This run uses the ASAP7 PDK with modified .lib files. The gates' delay, capacitance and power values were changed, so the results differ from those of the original ASAP7. The other PDK files (.lef, .gds, wire RC) are unchanged.

`src/rtl/cbfp_pkg.sv`:
```
// Shared CBFP definitions: scale-factor buffer geometry and scheduler state encoding.
`default_nettype none

package cbfp_pkg;

  typedef enum logic [1:0] {
    IDLE  = 2'd0,
    FILL  = 2'd1,
    DRAIN = 2'd2
  } sf_sched_state_e;

  localparam int CBFP1_SF_DEPTH = 512;
  localparam int CBFP1_SF_SLOT  = 32;
  localparam int CBFP1_SF_SLOTS = CBFP1_SF_DEPTH / CBFP1_SF_SLOT;

endpackage

`default_nettype wire

```
`src/rtl/sf_occ_counter.sv`:
```
// Up/down counter with full/empty flags; simultaneous inc+dec holds the count.
// WRAP=1 turns it into a free-running modulo-2^W pointer mirror.
`default_nettype none

module sf_occ_counter #(
  parameter int W    = 5,
  parameter int MAX  = 16,
  parameter bit WRAP = 1'b0
) (
  input  logic         clk,
  input  logic         rstn,
  input  logic         inc_i,
  input  logic         dec_i,
  output logic [W-1:0] cnt_o,
  output logic [W-1:0] nxt_o,
  output logic         full_o,
  output logic         empty_o
);

  localparam logic [W-1:0] MAX_L = W'(MAX);

  logic [W-1:0] cnt_q, cnt_d;

  always_comb begin
    cnt_d = cnt_q;
    if (inc_i && !dec_i) begin
      if (WRAP || (cnt_q != MAX_L)) cnt_d = cnt_q + 1'b1;
    end else if (dec_i && !inc_i) begin
      if (WRAP || (cnt_q != '0)) cnt_d = cnt_q - 1'b1;
    end
  end

  always_ff @(posedge clk) begin
    if (!rstn) cnt_q <= '0;
    else       cnt_q <= cnt_d;
  end

  assign cnt_o   = cnt_q;
  assign nxt_o   = cnt_d;
  assign full_o  = (cnt_q == MAX_L);
  assign empty_o = (cnt_q == '0);

endmodule

`default_nettype wire

```
`src/rtl/cbfp1_sf_sched.sv`:
```
// CBFP1 scale-factor buffer scheduler: push/pop strobes, slot mirrors, start threshold.
// Optional CBFP1_SF_SCHED_STATS_EN adds frame_count and stall_count outputs.
`default_nettype none

module cbfp1_sf_sched
  import cbfp_pkg::*;
#(
  parameter int DEPTH        = CBFP1_SF_DEPTH,
  parameter int SLOT         = CBFP1_SF_SLOT,
  parameter int SLOTS        = DEPTH / SLOT,
  parameter int SLOT_W       = 5,
  parameter int START_THRESH = 16,
  parameter int FRAME_SLOTS  = 16
) (
  input  logic              clk,
  input  logic              rstn,
  input  logic              in_valid,
  output logic              in_ready,
  output logic              push2,
  input  logic              sf_ready,
  output logic              pop,
  output logic              sf_valid,
  output logic              frame_done,
  output logic [SLOT_W-1:0] occ,
  output logic              busy,
  output logic              ovf_err
`ifdef CBFP1_SF_SCHED_STATS_EN
  ,
  output logic [15:0]       frame_count,
  output logic [15:0]       stall_count
`endif
);

  localparam int PTR_W = (SLOTS > 1) ? $clog2(SLOTS) : 1;
  localparam int FC_W  = (FRAME_SLOTS > 1) ? $clog2(FRAME_SLOTS) : 1;
  localparam logic [SLOT_W-1:0] THRESH_L   = SLOT_W'(START_THRESH);
  localparam logic [FC_W-1:0]   FRAME_LAST = FC_W'(FRAME_SLOTS - 1);

  sf_sched_state_e   state_q, state_d;
  logic [FC_W-1:0]   frame_cnt_q, frame_cnt_d;
  logic              sf_valid_q;
  logic              ovf_err_q;

  logic [SLOT_W-1:0] w_occ, w_occ_nxt;
  logic              w_full, w_empty;
  logic [PTR_W-1:0]  w_wr_slot, w_rd_slot;
  logic [PTR_W-1:0]  w_wr_nxt, w_rd_nxt;
  logic              w_wr_full, w_wr_empty, w_rd_full, w_rd_empty;
  logic              w_unused;

  sf_occ_counter #(.W(SLOT_W), .MAX(SLOTS), .WRAP(1'b0)) u_occ (
    .clk(clk), .rstn(rstn), .inc_i(push2), .dec_i(pop),
    .cnt_o(w_occ), .nxt_o(w_occ_nxt), .full_o(w_full), .empty_o(w_empty)
  );

  // Slot-granular mirrors of the buffer's 9-bit pointers (advance by SLOT entries).
  sf_occ_counter #(.W(PTR_W), .MAX(SLOTS - 1), .WRAP(1'b1)) u_wr_slot (
    .clk(clk), .rstn(rstn), .inc_i(push2), .dec_i(1'b0),
    .cnt_o(w_wr_slot), .nxt_o(w_wr_nxt), .full_o(w_wr_full), .empty_o(w_wr_empty)
  );

  sf_occ_counter #(.W(PTR_W), .MAX(SLOTS - 1), .WRAP(1'b1)) u_rd_slot (
    .clk(clk), .rstn(rstn), .inc_i(pop), .dec_i(1'b0),
    .cnt_o(w_rd_slot), .nxt_o(w_rd_nxt), .full_o(w_rd_full), .empty_o(w_rd_empty)
  );

  assign w_unused = ^{w_wr_slot, w_rd_slot, w_wr_nxt, w_rd_nxt,
                      w_wr_full, w_wr_empty, w_rd_full, w_rd_empty};

  assign pop        = (state_q == DRAIN) && !w_empty && sf_ready;
  assign in_ready   = !w_full || pop;
  assign push2      = in_valid && in_ready;
  assign frame_done = pop && (frame_cnt_q == FRAME_LAST);

  always_comb begin
    state_d     = state_q;
    frame_cnt_d = frame_cnt_q;
    case (state_q)
      IDLE: begin
        if (push2) state_d = (w_occ_nxt >= THRESH_L) ? DRAIN : FILL;
      end
      FILL: begin
        if (w_occ_nxt >= THRESH_L) state_d = DRAIN;
      end
      DRAIN: begin
        if (frame_done) begin
          frame_cnt_d = '0;
          if ((w_occ_nxt == '0) && !push2) state_d = IDLE;
          else if (w_occ_nxt < THRESH_L)   state_d = FILL;
        end else if (pop) begin
          frame_cnt_d = frame_cnt_q + 1'b1;
        end
      end
      default: state_d = IDLE;
    endcase
  end

  always_ff @(posedge clk) begin
    if (!rstn) begin
      state_q     <= IDLE;
      frame_cnt_q <= '0;
      sf_valid_q  <= 1'b0;
      ovf_err_q   <= 1'b0;
    end else begin
      state_q     <= state_d;
      frame_cnt_q <= frame_cnt_d;
      sf_valid_q  <= pop;
      if (in_valid && w_full && !pop) ovf_err_q <= 1'b1;
    end
  end

  assign sf_valid = sf_valid_q;
  assign ovf_err  = ovf_err_q;
  assign occ      = w_occ;
  assign busy     = (state_q != IDLE);

`ifdef CBFP1_SF_SCHED_STATS_EN
  logic [15:0] frame_count_q;
  logic [15:0] stall_count_q;

  always_ff @(posedge clk) begin
    if (!rstn) begin
      frame_count_q <= '0;
      stall_count_q <= '0;
    end else begin
      if (frame_done) frame_count_q <= frame_count_q + 16'd1;
      if ((state_q == DRAIN) && !w_empty && !sf_ready && (stall_count_q != 16'hFFFF))
        stall_count_q <= stall_count_q + 16'd1;
    end
  end

  assign frame_count = frame_count_q;
  assign stall_count = stall_count_q;
`endif

  a_occ_range: assert property (@(posedge clk) disable iff (!rstn) w_occ <= SLOT_W'(SLOTS));

endmodule

`default_nettype wire
```
`config.mk`:
```
export PLATFORM = asap7
export DESIGN_NAME = cbfp1_sf_sched
export DESIGN_NICKNAME = d
export VERILOG_FILES = /design/src/rtl/cbfp_pkg.sv /design/src/rtl/sf_occ_counter.sv /design/src/rtl/cbfp1_sf_sched.sv
export SDC_FILE = /design/constraint.sdc
export NUM_CORES = 1
export LEC_CHECK = 0
export BC_NLDM_LIB_FILES = /design/modified/asap7sc7p5t_AO_RVT_FF_nldm_211120.lib /design/modified/asap7sc7p5t_INVBUF_RVT_FF_nldm_220122.lib /design/modified/asap7sc7p5t_OA_RVT_FF_nldm_211120.lib /design/modified/asap7sc7p5t_SIMPLE_RVT_FF_nldm_211120.lib /design/modified/asap7sc7p5t_SEQ_RVT_FF_nldm_220123.lib
export BUFFER_PORTS_ARGS = -buffer_cell BUFx2_ASAP7_75t_R
export CAP_MARGIN = 20
export CORE_MARGIN = 1
export CORE_UTILIZATION = 60
export CORNER = BC
export DETAILED_ROUTE_END_ITERATION = 16
export GPL_TIMING_DRIVEN = 0
export PLACE_DENSITY = 0.85
export SKIP_LAST_GASP = 1
export SLEW_MARGIN = 20
export SYNTH_ARGS = -nofsm -noshare
export SYNTH_HDL_FRONTEND = slang
export SYNTH_HIERARCHICAL = 1
export SYNTH_MINIMUM_KEEP_SIZE = 0
export SYNTH_SLANG_ARGS = --single-unit
```
`constraint.sdc`:
```
# times in ps, capacitances in fF
create_clock -name clk -period 765 [get_ports clk]
set_input_delay 153 -clock clk [delete_from_list [all_inputs] [get_ports clk]]
set_output_delay 153 -clock clk [all_outputs]
set_load 0.5 [all_outputs]
```
`asap7_excerpts/config.mk`:
```
# From asap7/config.mk (excerpt)
# The design's config.mk overrides what is set with ?=.
export DONT_USE_CELLS          = *x1p*_ASAP7* *xp*_ASAP7*
export DONT_USE_CELLS          += SDF* ICG*
export MIN_ROUTING_LAYER       ?= M2
export MIN_CLK_ROUTING_LAYER   ?= M4
export MAX_ROUTING_LAYER       ?= M7
```
`asap7_excerpts/tech.lef`:
```
# From asap7/lef/asap7_tech_1x_201209.lef (excerpt)
LAYER M1
  TYPE ROUTING ;
  DIRECTION VERTICAL ;
  PITCH 0.036 ;
  WIDTH 0.018 ;
END M1
LAYER M2
  TYPE ROUTING ;
  DIRECTION HORIZONTAL ;
  WIDTH 0.018 ;
  PITCH 0.045 0.036 ;
END M2
LAYER M3
  TYPE ROUTING ;
  DIRECTION VERTICAL ;
  PITCH 0.036 ;
  WIDTH 0.018 ;
END M3
LAYER M4
  TYPE ROUTING ;
  DIRECTION HORIZONTAL ;
  PITCH 0.048 ;
  WIDTH 0.024 ;
END M4
LAYER M5
  TYPE ROUTING ;
  DIRECTION VERTICAL ;
  PITCH 0.048 ;
  WIDTH 0.024 ;
END M5
LAYER M6
  TYPE ROUTING ;
  DIRECTION HORIZONTAL ;
  PITCH 0.064 ;
  WIDTH 0.032 ;
END M6
LAYER M7
  TYPE ROUTING ;
  DIRECTION VERTICAL ;
  PITCH 0.064 ;
  WIDTH 0.032 ;
  TYPE ROUTING ;
  DIRECTION VERTICAL ;
END M7
# From asap7/lef/asap7sc7p5t_28_R_1x_220121a.lef (excerpt)
SITE asap7sc7p5t
  CLASS CORE ;
  SIZE 0.054 BY 0.270 ;
END asap7sc7p5t
```
`asap7_excerpts/setRC.tcl`:
```
# From asap7/setRC.tcl (excerpt)
# Resistance in kohm and capacitance in fF, per um of wire. Final timing uses extracted values instead.
set_layer_rc -layer M2 -resistance 4.62311E-02 -capacitance 1.84542E-01
set_layer_rc -layer M3 -resistance 3.63251E-02 -capacitance 1.53955E-01
set_layer_rc -layer M4 -resistance 2.03083E-02 -capacitance 1.89434E-01
set_layer_rc -layer M5 -resistance 1.93005E-02 -capacitance 1.71593E-01
set_layer_rc -layer M6 -resistance 1.18619E-02 -capacitance 1.76146E-01
set_layer_rc -layer M7 -resistance 1.25311E-02 -capacitance 1.47030E-01
set_wire_rc -signal -resistance 3.23151E-02 -capacitance 1.73323E-01
set_wire_rc -clock -resistance 5.13971E-02 -capacitance 1.44549E-01
```
`asap7_excerpts/modified/cells.lib`:
```
/* Modified .lib (not the original ASAP7 values) */
/* Excerpt of the modified library that the flow read. It holds, for a selection of cell families,
   the type with the most total area after synthesis (run 1). It also covers part of the worst setup
   path after layout (run 1). Some of that path's arcs have their delay table, with only the index
   points near the path's slews and loads. Of an arc's conditions, only those that set its delay on
   the path are kept. The other tables are samples, cut to their first index points. Units and
   nominal conditions, the same in each file, are given once. Everything else is left out. */
/* /design/modified/asap7sc7p5t_AO_RVT_FF_nldm_211120.lib (modified) */
library (asap7sc7p5t_AO_RVT_FF_nldm_211120) {
  delay_model : table_lookup;
  capacitive_load_unit (1,ff);
  leakage_power_unit : "1pW";
  time_unit : "1ps";
  voltage_unit : "1V";
  nom_voltage : 0.77;
  lu_table_template (delay_template_7x7_x1) {
    variable_1 : input_net_transition;
    variable_2 : total_output_net_capacitance;
  }
  cell (AOI211x1_ASAP7_75t_R) {
    area : 0.17496;
    leakage_power () {
      value : 23.7156;
    }
    pin (Y) {
      direction : output;
      function : "(!A1 * !B * !C) + (!A2 * !B * !C)";
    }
    pin (A1) {
      direction : input;
      capacitance : 0.906612;
    }
    pin (A2) {
      direction : input;
      capacitance : 0.98703;
    }
    pin (B) {
      direction : input;
      capacitance : 0.965322;
    }
    pin (C) {
      direction : input;
      capacitance : 1.04908;
    }
  }
  cell (AOI21x1_ASAP7_75t_R) {
    area : 0.11664;
    pin (Y) {
      direction : output;
      function : "(!A1 * !B) + (!A2 * !B)";
      timing () {
        related_pin : "A1";
        timing_sense : negative_unate;
        timing_type : combinational;
        cell_fall (delay_template_7x7_x1) {
          index_1 ("10, 20, 40");
          index_2 ("0.72, 1.44, 2.88");
          values ( \
            "12.3813, 14.8903, 19.6027", \
            "15.4486, 18.8003, 24.3765", \
            "19.3157, 23.7238, 31.0972" \
          );
        }
      }
    }
    pin (A1) {
      direction : input;
      capacitance : 1.22739;
    }
    pin (A2) {
      direction : input;
      capacitance : 1.07887;
    }
    pin (B) {
      direction : input;
      capacitance : 1.2292;
    }
  }
}
/* /design/modified/asap7sc7p5t_INVBUF_RVT_FF_nldm_220122.lib (modified) */
library (asap7sc7p5t_INVBUF_RVT_FF_nldm_211120) {
  lu_table_template (delay_template_7x7_x1) {
    variable_1 : input_net_transition;
    variable_2 : total_output_net_capacitance;
  }
  cell (BUFx4f_ASAP7_75t_R) {
    area : 0.11664;
    pin (Y) {
      direction : output;
      function : "A";
      timing () {
        related_pin : "A";
        timing_sense : positive_unate;
        timing_type : combinational;
        cell_fall (delay_template_7x7_x1) {
          index_1 ("10, 20, 40");
          index_2 ("2.88, 5.76, 11.52");
          values ( \
            "16.9712, 19.5364, 23.9445", \
            "20.552, 23.0658, 27.4915", \
            "25.8824, 28.5765, 33.1345" \
          );
        }
      }
    }
    pin (A) {
      direction : input;
      capacitance : 1.20984;
    }
  }
  cell (BUFx6f_ASAP7_75t_R) {
    area : 0.1458;
    leakage_power () {
      value : 93.9348;
    }
    pin (Y) {
      direction : output;
      function : "A";
    }
    pin (A) {
      direction : input;
      capacitance : 1.47981;
    }
  }
  cell (INVx1_ASAP7_75t_R) {
    area : 0.04374;
    leakage_power () {
      value : 13.0465;
    }
    pin (Y) {
      direction : output;
      function : "!A";
    }
    pin (A) {
      direction : input;
      capacitance : 0.875156;
    }
  }
  cell (INVx3_ASAP7_75t_R) {
    area : 0.0729;
    pin (Y) {
      direction : output;
      function : "!A";
      timing () {
        related_pin : "A";
        timing_sense : negative_unate;
        timing_type : combinational;
        cell_rise (delay_template_7x7_x1) {
          index_1 ("20, 40");
          index_2 ("2.88, 5.76, 11.52, 23.04");
          values ( \
            "15.6267, 21.4911, 30.5877, 47.4405", \
            "20.8906, 28.7821, 40.7291, 59.0487" \
          );
        }
      }
    }
    pin (A) {
      direction : input;
      capacitance : 2.5081;
    }
  }
}
/* /design/modified/asap7sc7p5t_OA_RVT_FF_nldm_211120.lib (modified) */
library (asap7sc7p5t_OA_RVT_FF_nldm_211120) {
  lu_table_template (delay_template_7x7_x1) {
    variable_1 : input_net_transition;
    variable_2 : total_output_net_capacitance;
  }
  cell (OA222x2_ASAP7_75t_R) {
    area : 0.17496;
    pin (Y) {
      direction : output;
      function : "(A1 * B1 * C1) + (A1 * B1 * C2) + (A1 * B2 * C1) + (A1 * B2 * C2) + (A2 * B1 * C1) + (A2 * B1 * C2) + (A2 * B2 * C1) + (A2 * B2 * C2)";
      timing () {
        related_pin : "B1";
        timing_sense : positive_unate;
        timing_type : combinational;
        when : "(!A1 * A2 * !B2 * !C1 * C2)";
        cell_rise (delay_template_7x7_x1) {
          index_1 ("20, 40");
          index_2 ("1.44, 2.88");
          values ( \
            "49.0204, 54.4199", \
            "55.616, 61.062" \
          );
        }
      }
    }
    pin (A1) {
      direction : input;
      capacitance : 0.737718;
    }
    pin (A2) {
      direction : input;
      capacitance : 0.688578;
    }
    pin (B1) {
      direction : input;
      capacitance : 0.687185;
    }
    pin (B2) {
      direction : input;
      capacitance : 0.635715;
    }
    pin (C1) {
      direction : input;
      capacitance : 0.691151;
    }
    pin (C2) {
      direction : input;
      capacitance : 0.653421;
    }
  }
  cell (OA31x2_ASAP7_75t_R) {
    area : 0.2187;
    leakage_power () {
      value : 79.5099;
    }
    pin (Y) {
      direction : output;
      function : "(A1 * B1) + (A2 * B1) + (A3 * B1)";
    }
    pin (A1) {
      direction : input;
      capacitance : 1.10385;
    }
    pin (A2) {
      direction : input;
      capacitance : 1.10872;
    }
    pin (A3) {
      direction : input;
      capacitance : 1.30932;
    }
    pin (B1) {
      direction : input;
      capacitance : 0.628465;
    }
  }
}
/* /design/modified/asap7sc7p5t_SIMPLE_RVT_FF_nldm_211120.lib (modified) */
library (asap7sc7p5t_SIMPLE_RVT_FF_nldm_250407) {
  lu_table_template (delay_template_7x7) {
    variable_1 : input_net_transition;
    variable_2 : total_output_net_capacitance;
  }
  power_lut_template (power_template_7x7) {
    variable_1 : input_transition_time;
    variable_2 : total_output_net_capacitance;
  }
  cell (AND2x2_ASAP7_75t_R) {
    area : 0.08748;
    pin (Y) {
      direction : output;
      function : "(A * B)";
      timing () {
        related_pin : "B";
        timing_sense : positive_unate;
        timing_type : combinational;
        cell_rise (delay_template_7x7) {
          index_1 ("10, 20, 40, 80");
          index_2 ("1.44, 2.88, 5.76");
          values ( \
            "28.9734, 33.4993, 41.3393", \
            "33.7999, 38.3235, 46.2006", \
            "40.182, 44.797, 52.7657", \
            "48.4845, 53.184, 61.2126" \
          );
        }
      }
    }
    pin (A) {
      direction : input;
      capacitance : 0.542906;
    }
    pin (B) {
      direction : input;
      capacitance : 0.553931;
    }
  }
  cell (AND3x1_ASAP7_75t_R) {
    area : 0.08748;
    cell_leakage_power : 38.6894;
    leakage_power () {
      value : 38.6894;
    }
    pin (Y) {
      direction : output;
      function : "(A * B * C)";
      internal_power () {
        related_pin : "C";
        rise_power (power_template_7x7) {
          index_1 ("5, 10");
          index_2 ("0.72, 1.44");
          values ( \
            "0.441792, 0.45379", \
            "0.428765, 0.440634" \
          );
        }
      }
    }
    pin (A) {
      direction : input;
      capacitance : 0.627189;
    }
    pin (B) {
      direction : input;
      capacitance : 0.587949;
    }
    pin (C) {
      direction : input;
      capacitance : 0.6196;
    }
  }
  cell (NAND2x1_ASAP7_75t_R) {
    area : 0.08748;
    cell_leakage_power : 53.3066;
    leakage_power () {
      value : 53.3066;
    }
    pin (Y) {
      direction : output;
      function : "(!A) + (!B)";
      timing () {
        related_pin : "A";
        timing_sense : negative_unate;
        timing_type : combinational;
        cell_rise (delay_template_7x7) {
          index_1 ("5, 10");
          index_2 ("0.72, 1.44");
          values ( \
            "13.3385, 16.7824", \
            "16.1576, 19.6221" \
          );
        }
      }
    }
    pin (A) {
      direction : input;
      capacitance : 1.2732;
    }
    pin (B) {
      direction : input;
      capacitance : 1.27505;
    }
  }
  cell (NOR2x1_ASAP7_75t_R) {
    area : 0.08748;
    cell_leakage_power : 27.9825;
    leakage_power () {
      value : 27.9825;
    }
    pin (Y) {
      direction : output;
      function : "(!A * !B)";
      timing () {
        related_pin : "A";
        timing_sense : negative_unate;
        timing_type : combinational;
        cell_fall (delay_template_7x7) {
          index_1 ("20, 40");
          index_2 ("0.72, 1.44, 2.88");
          values ( \
            "14.5375, 17.6213, 22.7933", \
            "18.7132, 22.7714, 29.4929" \
          );
        }
      }
    }
    pin (A) {
      direction : input;
      capacitance : 1.13302;
    }
    pin (B) {
      direction : input;
      capacitance : 1.14836;
    }
  }
  cell (OR4x1_ASAP7_75t_R) {
    area : 0.10206;
    cell_leakage_power : 45.7544;
    leakage_power () {
      value : 45.7544;
    }
    pin (Y) {
      direction : output;
      function : "(A) + (B) + (C) + (D)";
      timing () {
        related_pin : "D";
        timing_sense : positive_unate;
        timing_type : combinational;
        cell_fall (delay_template_7x7) {
          index_1 ("10, 20");
          index_2 ("0.72, 1.44, 2.88");
          values ( \
            "29.1624, 32.3543, 37.5735", \
            "30.8342, 34.0349, 39.2539" \
          );
        }
      }
      internal_power () {
        related_pin : "D";
        rise_power (power_template_7x7) {
          index_1 ("5, 10");
          index_2 ("0.72, 1.44, 2.88");
          values ( \
            "0.437203, 0.451438, 0.464436", \
            "0.433416, 0.447887, 0.459851" \
          );
        }
      }
    }
    pin (A) {
      direction : input;
      capacitance : 0.702915;
    }
    pin (B) {
      direction : input;
      capacitance : 0.6566;
    }
    pin (C) {
      direction : input;
      capacitance : 0.655197;
    }
    pin (D) {
      direction : input;
      capacitance : 0.674574;
    }
  }
  cell (XNOR2x2_ASAP7_75t_R) {
    area : 0.16038;
    cell_leakage_power : 78.7262;
    leakage_power () {
      value : 78.7262;
    }
    pin (Y) {
      direction : output;
      function : "(A * B) + (!A * !B)";
      timing () {
        related_pin : "A";
        timing_sense : non_unate;
        timing_type : combinational;
        cell_rise (delay_template_7x7) {
          index_1 ("5, 10");
          index_2 ("1.44, 2.88");
          values ( \
            "23.6382, 26.2231", \
            "24.9554, 27.5464" \
          );
        }
      }
    }
    pin (A) {
      direction : input;
      capacitance : 1.04977;
    }
    pin (B) {
      direction : input;
      capacitance : 0.98391;
    }
  }
}
/* /design/modified/asap7sc7p5t_SEQ_RVT_FF_nldm_220123.lib (modified) */
library (asap7sc7p5t_SEQ_RVT_FF_nldm_220123) {
  lu_table_template (delay_template_7x7) {
    variable_1 : input_net_transition;
    variable_2 : total_output_net_capacitance;
  }
  power_lut_template (passive_power_template_7x1) {
    variable_1 : input_transition_time;
  }
  cell (DFFHQNx1_ASAP7_75t_R) {
    area : 0.2916;
    leakage_power () {
      value : 94.9397;
    }
    pin (QN) {
      direction : output;
      function : "IQN";
      timing () {
        related_pin : "CLK";
        timing_sense : non_unate;
        timing_type : rising_edge;
        cell_rise (delay_template_7x7) {
          index_1 ("20, 40");
          index_2 ("5.76, 11.52");
          values ( \
            "96.5146, 124.12", \
            "102.931, 130.536" \
          );
        }
      }
    }
    pin (CLK) {
      direction : input;
      capacitance : 0.636852;
      internal_power () {
        when : "(!D * !QN)";
        fall_power (passive_power_template_7x1) {
          index_1 ("5, 10");
          values ( \
            "0.94162, 0.934019" \
          );
        }
      }
    }
    pin (D) {
      direction : input;
      capacitance : 0.758047;
    }
    ff (IQN,IQNN) {
      clocked_on : "CLK";
      next_state : "!D";
    }
  }
}
```
Results with the modified .lib:
# The excerpt's cells in the synthesized netlist (run 1)
# cell_type n area_um2
set synth_cell_usage {}
lappend synth_cell_usage {DFFHQNx1 13 3.791}
lappend synth_cell_usage {OR4x1 8 0.816}
lappend synth_cell_usage {AND3x1 9 0.787}
lappend synth_cell_usage {NAND2x1 9 0.787}
lappend synth_cell_usage {INVx1 15 0.656}
lappend synth_cell_usage {BUFx6f 4 0.583}
lappend synth_cell_usage {OA31x2 2 0.437}
lappend synth_cell_usage {AOI211x1 2 0.350}
lappend synth_cell_usage {NOR2x1 4 0.350}
lappend synth_cell_usage {AND2x2 3 0.262}
lappend synth_cell_usage {AOI21x1 2 0.233}
lappend synth_cell_usage {OA222x2 1 0.175}
lappend synth_cell_usage {XNOR2x2 1 0.160}
lappend synth_cell_usage {BUFx4f 1 0.117}
lappend synth_cell_usage {INVx3 1 0.073}
lappend synth_cell_usage {{other types (20)} 29 3.601}
lappend synth_cell_usage {{all cells} 104 13.180}

# Worst setup path after layout (run 1), arc by arc
# Extracted parasitics: loads include the wires, and delays are computed at the effective capacitance, not at the whole load.
dict set report layout_launch {
  path_type {flip-flop to flip-flop}
  launch_clock_arrival_ps 38.6
}
# cell_type pins edges wire_delay_in_ps input_slew_ps fanout load_fF arc_delay_ps
set layout_path_arcs {}
lappend layout_path_arcs {DFFHQNx1 {CLK to QN} {rise to rise} 0.0 24.0 7 6.02 98.7}
lappend layout_path_arcs {AND4x2 {A to Y} {rise to rise} 0.6 76.9 2 1.75 71.5}
lappend layout_path_arcs {AND2x2 {B to Y} {rise to rise} 0.1 25.0 5 5.71 47.5}
lappend layout_path_arcs {AOI21x1 {A1 to Y} {rise to fall} 0.2 39.7 3 2.85 30.8}
lappend layout_path_arcs {BUFx4f {A to Y} {fall to fall} 0.1 38.9 9 10.28 31.3}
lappend layout_path_arcs {INVx3 {A to Y} {fall to rise} 1.1 21.6 8 6.97 23.7}
lappend layout_path_arcs {AND5x1 {E to Y} {rise to rise} 0.9 31.7 1 0.76 57.8}
lappend layout_path_arcs {OA222x2 {B1 to Y} {rise to rise} 0.1 24.1 2 2.85 55.5}
lappend layout_path_arcs {NOR2x1 {A to Y} {rise to fall} 0.4 28.1 1 1.05 17.8}
lappend layout_path_arcs {OR4x1 {D to Y} {fall to fall} 0.1 18.8 1 0.92 31.5}
lappend layout_path_arcs {OR4x1 {D to Y} {fall to fall} 0.1 12.9 1 0.89 30.4}
lappend layout_path_arcs {AO21x2 {A1 to Y} {fall to fall} 0.1 13.1 1 0.88 30.4}
dict set report layout_capture {
  arrival_ps 569.4
  required_time_ps 807.3
  slack_ps 237.9
}

Results with the modified .lib:
==> impl_metrics.yaml, run 1 <==
power_and_ir_drop:
  seq_power_share_pct: 51.9
  leakagePower_nw: 5.391
  p_switching_uw: 17.04
  swShare_pct: 25.37
  p_int_uw: 50.12
  powerDensity_nw_per_um2: 4317
  ir_worst_vdd_v: 0.001788
  power.share.clock_pct: 27.1
  pwr-share-comb_pct: 21.0
sta:
  rsz0062_at_grt: "no"
  post-route-period-util_pct: 68.90
  slew_viol_final: 0
  period_minus_slack_ps: 527.1
  clock.fmax_ghz: 1.897
  relSlewSlack_pct: 74.48
  hold_viol_final: 0
  setup_violations: 0
  fin_worst_skew_ps: 3.525
  worst_slew_pin_slew_ps: 81.68
  setup_tns_ps: 0
worst_setup_path:
  start_kind: "flop"
  arrival_ps: 569
  end_kind: "flop"
  worstReg2RegStart: "u_occ/cnt_o[2]$_SDFF_PN0_"
  required_ps: 807
  path_max_fanout: 9
  critPathLaunch: "u_occ/cnt_o[2]$_SDFF_PN0_"
  path_class: "reg2reg"
  reg2reg_depth: 11
min_path:
  hold_path_class: "reg2reg"
  min-delay-start: "frame_cnt_q[3]$_SDFFE_PN0P_"
  min_path_cells: 2
cells_and_area:
  layout_commonest_cell: "BUFx2"
  antenna_cells: 0
  area_growth_pct: 18.03
  layout.nets: 128
  final_cell_mix: "BUFx2 (19), INVx1 (15), DFFHQNx1 (13), NAND2x1 (9), AND3x1 (9)"
  drive_gt1_share_pct: 40.65
  final_cell_count_no_fill: 157
route:
  antenna_left: 0
  dr_total_vias: 1027
  drt_first_pass_iters: 2
  post_drt_via_cell_ratio: 6.541
  drt-initial-drc-count: 19
  drc: 0
  wl_um: 222
  wl_per_cell_um: 1.414
clocking:
  cts_post_setup_buffers_inserted: 0
  h-tree-depth: 1
  post_cts_resized: 0
  clockBufferDepth: 2
  cts_sinks: 13
  cts_tree: "done"
  cts_hold_repair.buffers: 0
  cts_made_buffers: 3
  ctsRootBufferMaster: "BUFx2"
  clock_latency_ps: 39
  clk_pin_slew_worst_paths_ps: 24
global_route:
  grt-ovfl-total: 0
  grt_pass1_vias: 957
  grt_usage_pct: 6.996
  grt_pass1_wl_um: 388
  grt_max_degree: 14
placed_design:
  port_buffers: 15
  dp_hpwl_um: 167.9
  gp_congestion: 0.4821
  dp.cells: 153
yosys:
  synth_top_cell_by_area: "DFFHQNx1"
  ys_seq_area_share_pct: 28.76
  synthCells: 104
  synth_warnings: 33
  synth.distinct_cells: 35
  syn_area_um2: 13.18
  yosys-top-cells-area: "DFFHQNx1 (29%), OR4x1 (6.2%), AND3x1 (6.0%), NAND2x1 (6.0%), INVx1 (5.0%)"
  syn-num-nets: 108
  ys_ff_latch: 13
  syn_area_per_cell_um2: 0.1267
  synth_top_cell_area_share_pct: 28.76
floorplan:
  die-area_um2: 44.70
  ios: 16
  core_area_um2: 21.32
  die_h_um: 6.686
  initial_core_util_pct: 61.83
  die_x_um: 6.686
  fp-row-count: 17
flow_run:
  max_cap_violations: 0
status:
  status: "complete, no violations"
[power groups by stage]
stage	combinational [mW]	clock, mW	sequential, mW
final	0.0141	0.0182	0.0349
after global routing	0.0146	0.0194	0.0349
after CTS	0.0140	0.0184	0.0349
after detailed placement	0.0140	0	0.0362
after global placement	0.0139	0	0.0362
after floorplan	0.0114	0	0.0361
[sequential cells by signal, indices dropped and copies added, names as in the netlist]
signal       cells
u_occ/cnt_o      5
frame_cnt_q      4
state_q          2
ovf_err          1
sf_valid         1
[synth_stat cells, drive strengths merged]
library cell   n
XNOR2          1
OR3            3
AND3          10
XOR2           1
AO31           1
AO21           1
AND4           3
AND5           3
AOI211         2
OAI21          1
NAND2          9
BUF            6
OR4            8
OA211          2
NOR2           4
OA21           2
AOI21          2
OR2            2
OA31           2
OA222          1
AO32           1
INV           17
DFFHQN        13
OR5            2
NOR3           2
AND2           5
[path summary, 6_finish.rpt]
check                                                   end  slack (ps)
worst max-delay path                state_q[0]$_SDFFE_PN0P_         238
worst min register to register  frame_cnt_q[3]$_SDFFE_PN0P_          88
worst min-delay path            frame_cnt_q[3]$_SDFFE_PN0P_          88
worst max register to register      state_q[0]$_SDFFE_PN0P_         238
[critical path, stage by stage, from the launching register on]
cell and delay [ps]:
DFFHQNx1 99, AND4x2 72, AND2x2 48, AOI21x1 31, BUFx4f 31, INVx3 24
AND5x1 58, OA222x2 56, NOR2x1 18, OR4x1 32, OR4x1 30, AO21x2 30
[area by class of cell]
type	count	area (um2)
repair buffers	15	1.094
clock buffers	4	0.2916
fillers	117	5.759
multi-input cells	68	7.786
well taps	34	0.9914
inverters	17	0.8165
flip-flops and latches	13	3.791
plain buffers	6	0.7873
[through the flow]
stage / hold WS, ps / utilization, % / setup slack, ps / power [mW] / instance area [um2]
6_report: 88.12 / 72.98 / 237.9 / 0.06716 / 15.56
5_1_grt: 92.55 / 72.98 / 227.5 / 0.06889 / 15.56
4_1_cts: 88.12 / 72.98 / 242.5 / 0.06734 / 15.56
3_5_place_dp: 86.81 / 71.61 / 232.2 / 0.05022 / 15.27
3_3_place_gp: 86.85 / 71.61 / 234.6 / 0.05009 / 15.27
2_1_floorplan: 84.51 / - / 257.7 / 0.04756 / 13.18
[routing by layer]
| metal | share of wire [%] | wire (um) | GRT usage, % | vias to the layer above |
|---|---|---|---|---|
| M4 | 10 | 23 | 3.693 | 18 |
| M3 | 49 | 109 | 13.06 | 67 |
| M6 | 0 | 0 | 0 | 0 |
| M5 | 3.6 | 8 | 2.289 | 0 |
| M7 | 0 | 0 | 0 | - |
| M2 | 36 | 81 | 15.32 | 537 |
| M1 | - | - | - | 405 |
[cells by family (layout without fill, tap and decap cells)]
kind of cell | after synthesis | in the layout | share of synthesized area, %
and+or+nand+nor | 51 | 51 | 39.93
buffers and inverters | 23 | 42 | 12.17
AOI/OAI and AO/OA | 15 | 15 | 16.70
DFF | 13 | 13 | 28.76
xor gates and xnor gates | 2 | 2 | 2.434
No activity file was read; power rests on OpenSTA's default activity.
==> run 2, diff against run 1 <==
- ABC_AREA: unset -> 1
- CORE_UTILIZATION: 60 -> 51
- PLACE_DENSITY: 0.85 -> 0.76
- clock period: 765 -> 480 ps (I/O delays scaled with it)
Results with the modified .lib:
==> run 2 against run 1 <==
Net effect:
- the flow now finishes with violations (setup timing)
- maximum frequency increased by 1.2%
- design area up 28%
- core utilization shrank 0.82 points
- final cell count up 33%
- clock power increased by 59%
- sequential share of layout area down 5.1 points
- non-clock buffer count rose by 19
- largest power group unchanged
- critical path type unchanged
- first-iteration DRC count down 58%
- total power up 96%
- global-route usage fell by 0.23 points
- largest cell class unchanged
- area after synthesis increased by 14%
==> impl_metrics.yaml, run 2 <==
clocking:
  h-tree-depth: 1
  cts_sinks: 13
  clockBufferDepth: 2
  clock_latency_ps: 39
  cts_tree: "done"
  ctsRootBufferMaster: "BUFx2"
  cts_hold_repair.buffers: 0
  clk_pin_slew_worst_paths_ps: 23
  cts_made_buffers: 3
yosys:
  ys_ff_latch: 13
  synth_warnings: 33
  synth.distinct_cells: 23
  yosys-top-cells-count: "NOR2x1 (21), INVx1 (18), AOI21x1 (14)"
  yosys-top-cells-area: "DFFHQNx1 (25%), NOR2x1 (12%), AOI21x1 (11%), NOR2x2 (6.8%), NAND2x1 (6.4%)"
  syn_area_per_cell_um2: 0.1170
  synth_async_sr_flop_share_pct: 0
  synth_top_cell_area_share_pct: 25.12
  synthCells: 129
  synth_top_cell_by_area: "DFFHQNx1"
  synthFlopType: "DFFHQNx1"
  syn-num-nets: 133
  syn_area_um2: 15.09
  yosysMostFrequentCell: "NOR2x1"
  ys_seq_area_share_pct: 25.12
sta:
  hold_viol_final: 0
  relSlewSlack_pct: 70.61
  fin_worst_skew_ps: 2.842
  fin_ws_ps: -40.90
  clock.fmax_ghz: 1.920
  worst_slew_pin_slew_ps: 94.06
  slew_viol_final: 0
  period_minus_slack_ps: 520.9
  post-route-period-util_pct: 108.5
  rsz0062_at_grt: "yes"
  setup_violations: 2
placed_design:
  dp_hpwl_um: 210.4
  port_buffers: 15
  gp_congestion: 0.4911
  postPlaceCellArea_um2: 17.51
  dp.cells: 182
  dp_slack_ps: -127.7
worst_setup_path:
  path_max_fanout: 4
  reg2reg_slack_ps: -41
  path_class: "reg2reg"
  required_ps: 502
  arrival_ps: 542
  start_kind: "flop"
  end_kind: "flop"
cells_and_area:
  drive_gt1_share_pct: 46.78
  antenna_cells: 0
  layout.nets: 176
  area_growth_pct: 32.47
  largest_reg_flops: 5
  num-fill-cells: 157
  final_cell_count_no_fill: 209
  layout_commonest_cell: "BUFx3"
  regArea_um2: 3.849
  final_area_um2: 19.99
  final_cell_mix: "BUFx3 (23), NOR2x1 (20), BUFx2 (20), INVx1 (16), AOI21x1 (14)"
  multi_input_area_um2: 10.09
route:
  drt-initial-drc-count: 8
  drc: 0
  drt_first_pass_iters: 2
  antenna_left: 0
  dr_total_vias: 1147
  m4WireLength_um: 23
  wl_um: 285
  wirelength_m2_um: 114
  maxUsedRoutingLayer: "M5"
  wl_per_cell_um: 1.364
  m3_length_um: 140
  post_drt_via_cell_ratio: 5.488
floorplan:
  die-area_um2: 55.34
  fp-row-count: 19
  die_h_um: 7.439
  die_x_um: 7.439
  initial_core_util_pct: 54.47
  core_area_um2: 27.70
  ios: 16
global_route:
  grt_pass1_wl_um: 501
  grt_pass1_vias: 1169
  grt_usage_pct: 6.771
  grt_max_degree: 8
  grt-ovfl-total: 0
power_and_ir_drop:
  p_switching_uw: 41.00
  powerDensity_nw_per_um2: 6581
  power.share.clock_pct: 22.0
  leakagePower_nw: 6.832
  swShare_pct: 31.16
  power_uw: 131.6
  seq_power_share_pct: 44.2
  ir_worst_vdd_v: 0.003089
  pwr-share-comb_pct: 33.8
  p_int_uw: 90.55
flow_run:
  max_cap_violations: 0
min_path:
  hold_path_class: "in2reg"
status:
  status: "finished with violations"
  violations: "setup timing"
==> run 2: stage by stage <==
stage	setup TNS, ps	hold WS (ps)	utilization (%)
after floorplan	-166.0	79.19	-
after global placement	-225.9	82.41	63.21
after detailed placement	-238.0	82.20	63.21
after CTS	-65.27	74.39	71.00
after global routing	-100.6	74.63	72.16
final	-65.39	74.66	72.16
==> run 2: worst paths after layout <==
check                                   start                          end  cells past startpoint
hold / removal                           rstn         ovf_err$_SDFFE_PN0P_                      2
setup / recovery    u_occ/cnt_o[3]$_SDFF_PN0_      state_q[0]$_SDFFE_PN0P_                     19
hold reg to reg   frame_cnt_q[2]$_SDFFE_PN0P_  frame_cnt_q[2]$_SDFFE_PN0P_                      1
setup reg to reg    u_occ/cnt_o[3]$_SDFF_PN0_      state_q[0]$_SDFFE_PN0P_                     19
==> run 2: layout make-up <==
| class | count | area share [%] |
|---|---|---|
| multi-input combinational | 89 | 50.47 |
| inverter | 25 | 6.637 |
| sequential | 13 | 19.26 |
| timing repair buffer | 38 | 15.54 |
| clock buffer | 4 | 1.459 |
| tap | 38 | 5.543 |
| buffer | 2 | 1.094 |
==> run 2: power by group through the flow <==
stage / Sequential, mW / Clock (mW) / Combinational, mW
after floorplan: 0.0609 / 0 / 0.0307
after global placement: 0.0611 / 0 / 0.0354
after detailed placement: 0.0612 / 0 / 0.0357
after CTS: 0.0581 / 0.0291 / 0.0433
after global routing: 0.0582 / 0.0302 / 0.0461
final: 0.0581 / 0.0290 / 0.0445
==> run 2: layer usage <==
layer | global-route usage [%] | vias up
M7 | 0 | -
M6 | 0 | 0
M5 | 1.552 | 0
M4 | 2.754 | 12
M3 | 13.54 | 49
M2 | 15.00 | 592
M1 | - | 494
==> run 2: worst max-delay path: stages, from the launching register on <==
cell and delay [ps]:
DFFHQNx2 87, NAND2x2 34, NOR2x2 23, NAND2x2 28
INVx2 19, NOR2x2 15, AOI21x1 17, OR2x2 27
INVx3 15, INVx3 14, NOR2x2 17, INVx3 12
OR4x1 34, NAND2x2 27, NAND2x2 22, NAND2x1 34
NAND2x1 18, AOI21x1 26, AOI21x1 17, NOR2x1 14
==> run 2: cell families (layout without fill, tap and decap cells) <==
family / count (synthesis) / count (layout) / synth area share, %
AOI/OAI and AO/OA: 27 / 27 / 21.06
xor gates and xnor gates: 1 / 1 / 1.063
buffers and inverters: 27 / 69 / 9.952
DFF: 13 / 13 / 25.12
and+or+nand+nor: 61 / 61 / 42.80
==> run 2: timing repair <==
action	CTS	global route
setup endpoints to repair	2	2
resized for setup	2	1
setup buffers	20	3
pin swaps	11	9
==> run 3, diff against run 2 <==
- BUFFER_PORTS_ARGS: -buffer_cell BUFx2_ASAP7_75t_R -> -buffer_cell BUFx3_ASAP7_75t_R
Results with the modified .lib:
==> run 3 against run 2 <==
Net effect:
- the run still ends with setup timing unresolved
- combinational power grew 4.9%
- clock power grew 2%
- non-clock buffer count is the same
- total power grew 2.2%
- largest power group unchanged
==> impl_metrics.yaml, run 3 (same netlist as run 2, synthesis figures left out) <==
global_route:
  grt_usage_pct: 6.795
  grt_max_degree: 8
  grt_pass1_wl_um: 506
  grt-ovfl-total: 0
  grt_pass1_vias: 1147
worst_setup_path:
  arrival_ps: 553
  start_kind: "flop"
  reg2reg_slack_ps: -53
  path_class: "reg2reg"
  end_kind: "flop"
  path_max_fanout: 4
  required_ps: 500
sta:
  setup_tns_ps: -87.52
  fin_ws_ps: -53.33
  slew_viol_final: 0
  fin_worst_skew_ps: 2.542
  relSlewSlack_pct: 70.84
  hold_viol_final: 0
  rsz0062_at_grt: "yes"
  setup_violations: 2
  clock.fmax_ghz: 1.875
  worst_slew_pin_slew_ps: 93.30
  period_minus_slack_ps: 533.3
  post-route-period-util_pct: 111.1
floorplan:
  initial_core_util_pct: 54.47
  fp-row-count: 19
  core_area_um2: 27.70
  die-area_um2: 55.34
  ios: 16
  die_h_um: 7.439
  die_x_um: 7.439
clocking:
  clk_pin_slew_worst_paths_ps: 24
  cts_made_buffers: 3
  ctsRootBufferMaster: "BUFx2"
  clock_latency_ps: 38
  clockBufferDepth: 2
  cts_sinks: 13
  cts_tree: "done"
  h-tree-depth: 1
route:
  wl_per_cell_um: 1.450
  drc: 0
  antenna_left: 0
  dr_total_vias: 1200
  drt-initial-drc-count: 31
  wl_um: 303
  drt_first_pass_iters: 2
  post_drt_via_cell_ratio: 5.742
cells_and_area:
  layout_commonest_cell: "BUFx3"
  layout.nets: 176
  final_cell_count_no_fill: 209
  area_growth_pct: 33.92
  final_cell_mix: "BUFx3 (37), NOR2x1 (21), INVx1 (16), AOI21x1 (14), DFFHQNx1 (9)"
  drive_gt1_share_pct: 46.20
  antenna_cells: 0
  largest_reg_flops: 5
  final_area_um2: 20.21
  num-fill-cells: 146
placed_design:
  port_buffers: 15
  postPlaceCellArea_um2: 17.73
  dp_hpwl_um: 223.3
  dp.cells: 182
  gp_congestion: 0.4914
status:
  violations: "setup timing"
  status: "finished with violations"
power_and_ir_drop:
  ir_worst_vdd_v: 0.003378
  power_uw: 134.4
  powerDensity_nw_per_um2: 6653
  leakagePower_nw: 6.954
min_path:
  hold_path_class: "in2reg"
flow_run:
  max_cap_violations: 0
## run 3: area by class of cell
cell class	instances	area [um2]	area share, %
clock buffers	4	0.2916	1.443
multi-input cells	89	10.03	49.64
flip-flops and latches	13	3.849	19.05
well taps	38	1.108	5.483
plain buffers	2	0.2187	1.082
inverters	25	1.327	6.566
repair buffers	38	3.383	16.74
## run 3: layer usage
metal	part of all wire [%]	vias to the layer above	global-route usage, %	wire (um)
M1	-	494	-	-
M2	40	636	16.10	121
M3	50	59	13.21	150
M4	7.9	11	1.812	24
M5	2.3	0	1.848	7
M6	0	0	0	0
M7	0	-	0	0
## run 3: what timing repair did
item,in CTS,in global routing
pin swaps,9,10
hold buffers,0,0
endpoints found under the hold margin,0,0
resized for setup,1,1
endpoints found under the setup margin,2,2
setup buffers,17,6
## run 3: through the flow
step | setup slack, ps | utilization (%) | hold slack, ps
2_1_floorplan | -91.35 | - | 79.19
3_3_place_gp | -122.6 | 64.00 | 82.48
3_5_place_dp | -126.7 | 64.00 | 85.68
4_1_cts | -50.25 | 70.84 | 70.61
5_1_grt | -73.85 | 72.95 | 70.08
6_report | -53.33 | 72.95 | 70.95
## run 3: worst paths after layout
kind | cells after the start | end | startpoint
max | 19 | state_q[0]$_SDFFE_PN0P_ | u_occ/cnt_o[2]$_SDFF_PN0_
min | 2 | ovf_err$_SDFFE_PN0P_ | rstn
max reg2reg | 19 | state_q[0]$_SDFFE_PN0P_ | u_occ/cnt_o[2]$_SDFF_PN0_
min reg2reg | 1 | frame_cnt_q[2]$_SDFFE_PN0P_ | frame_cnt_q[2]$_SDFFE_PN0P_
## run 3: worst max-delay path, stage by stage, from the launching register on
cell and delay [ps]:
DFFHQNx2 87, NAND2x2 34, NOR2x2 23, NAND2x2 28, INVx2 19, NOR2x2 15, AOI21x1 16, OR2x2 27
INVx3 17, INVx3 16, NOR2x2 18, INVx3 16, OR4x1 37, NAND2x2 28, NAND2x2 21, NAND2x1 33
NAND2x1 18, AOI21x1 26, AOI21x1 17, NOR2x1 14
## run 3: power by group
part | internal [mW] | switching (mW)
Sequential | 0.0553 | 0.00281
Combinational | 0.0237 | 0.0231
Clock | 0.0134 | 0.0161
Total | 0.0924 | 0.0420
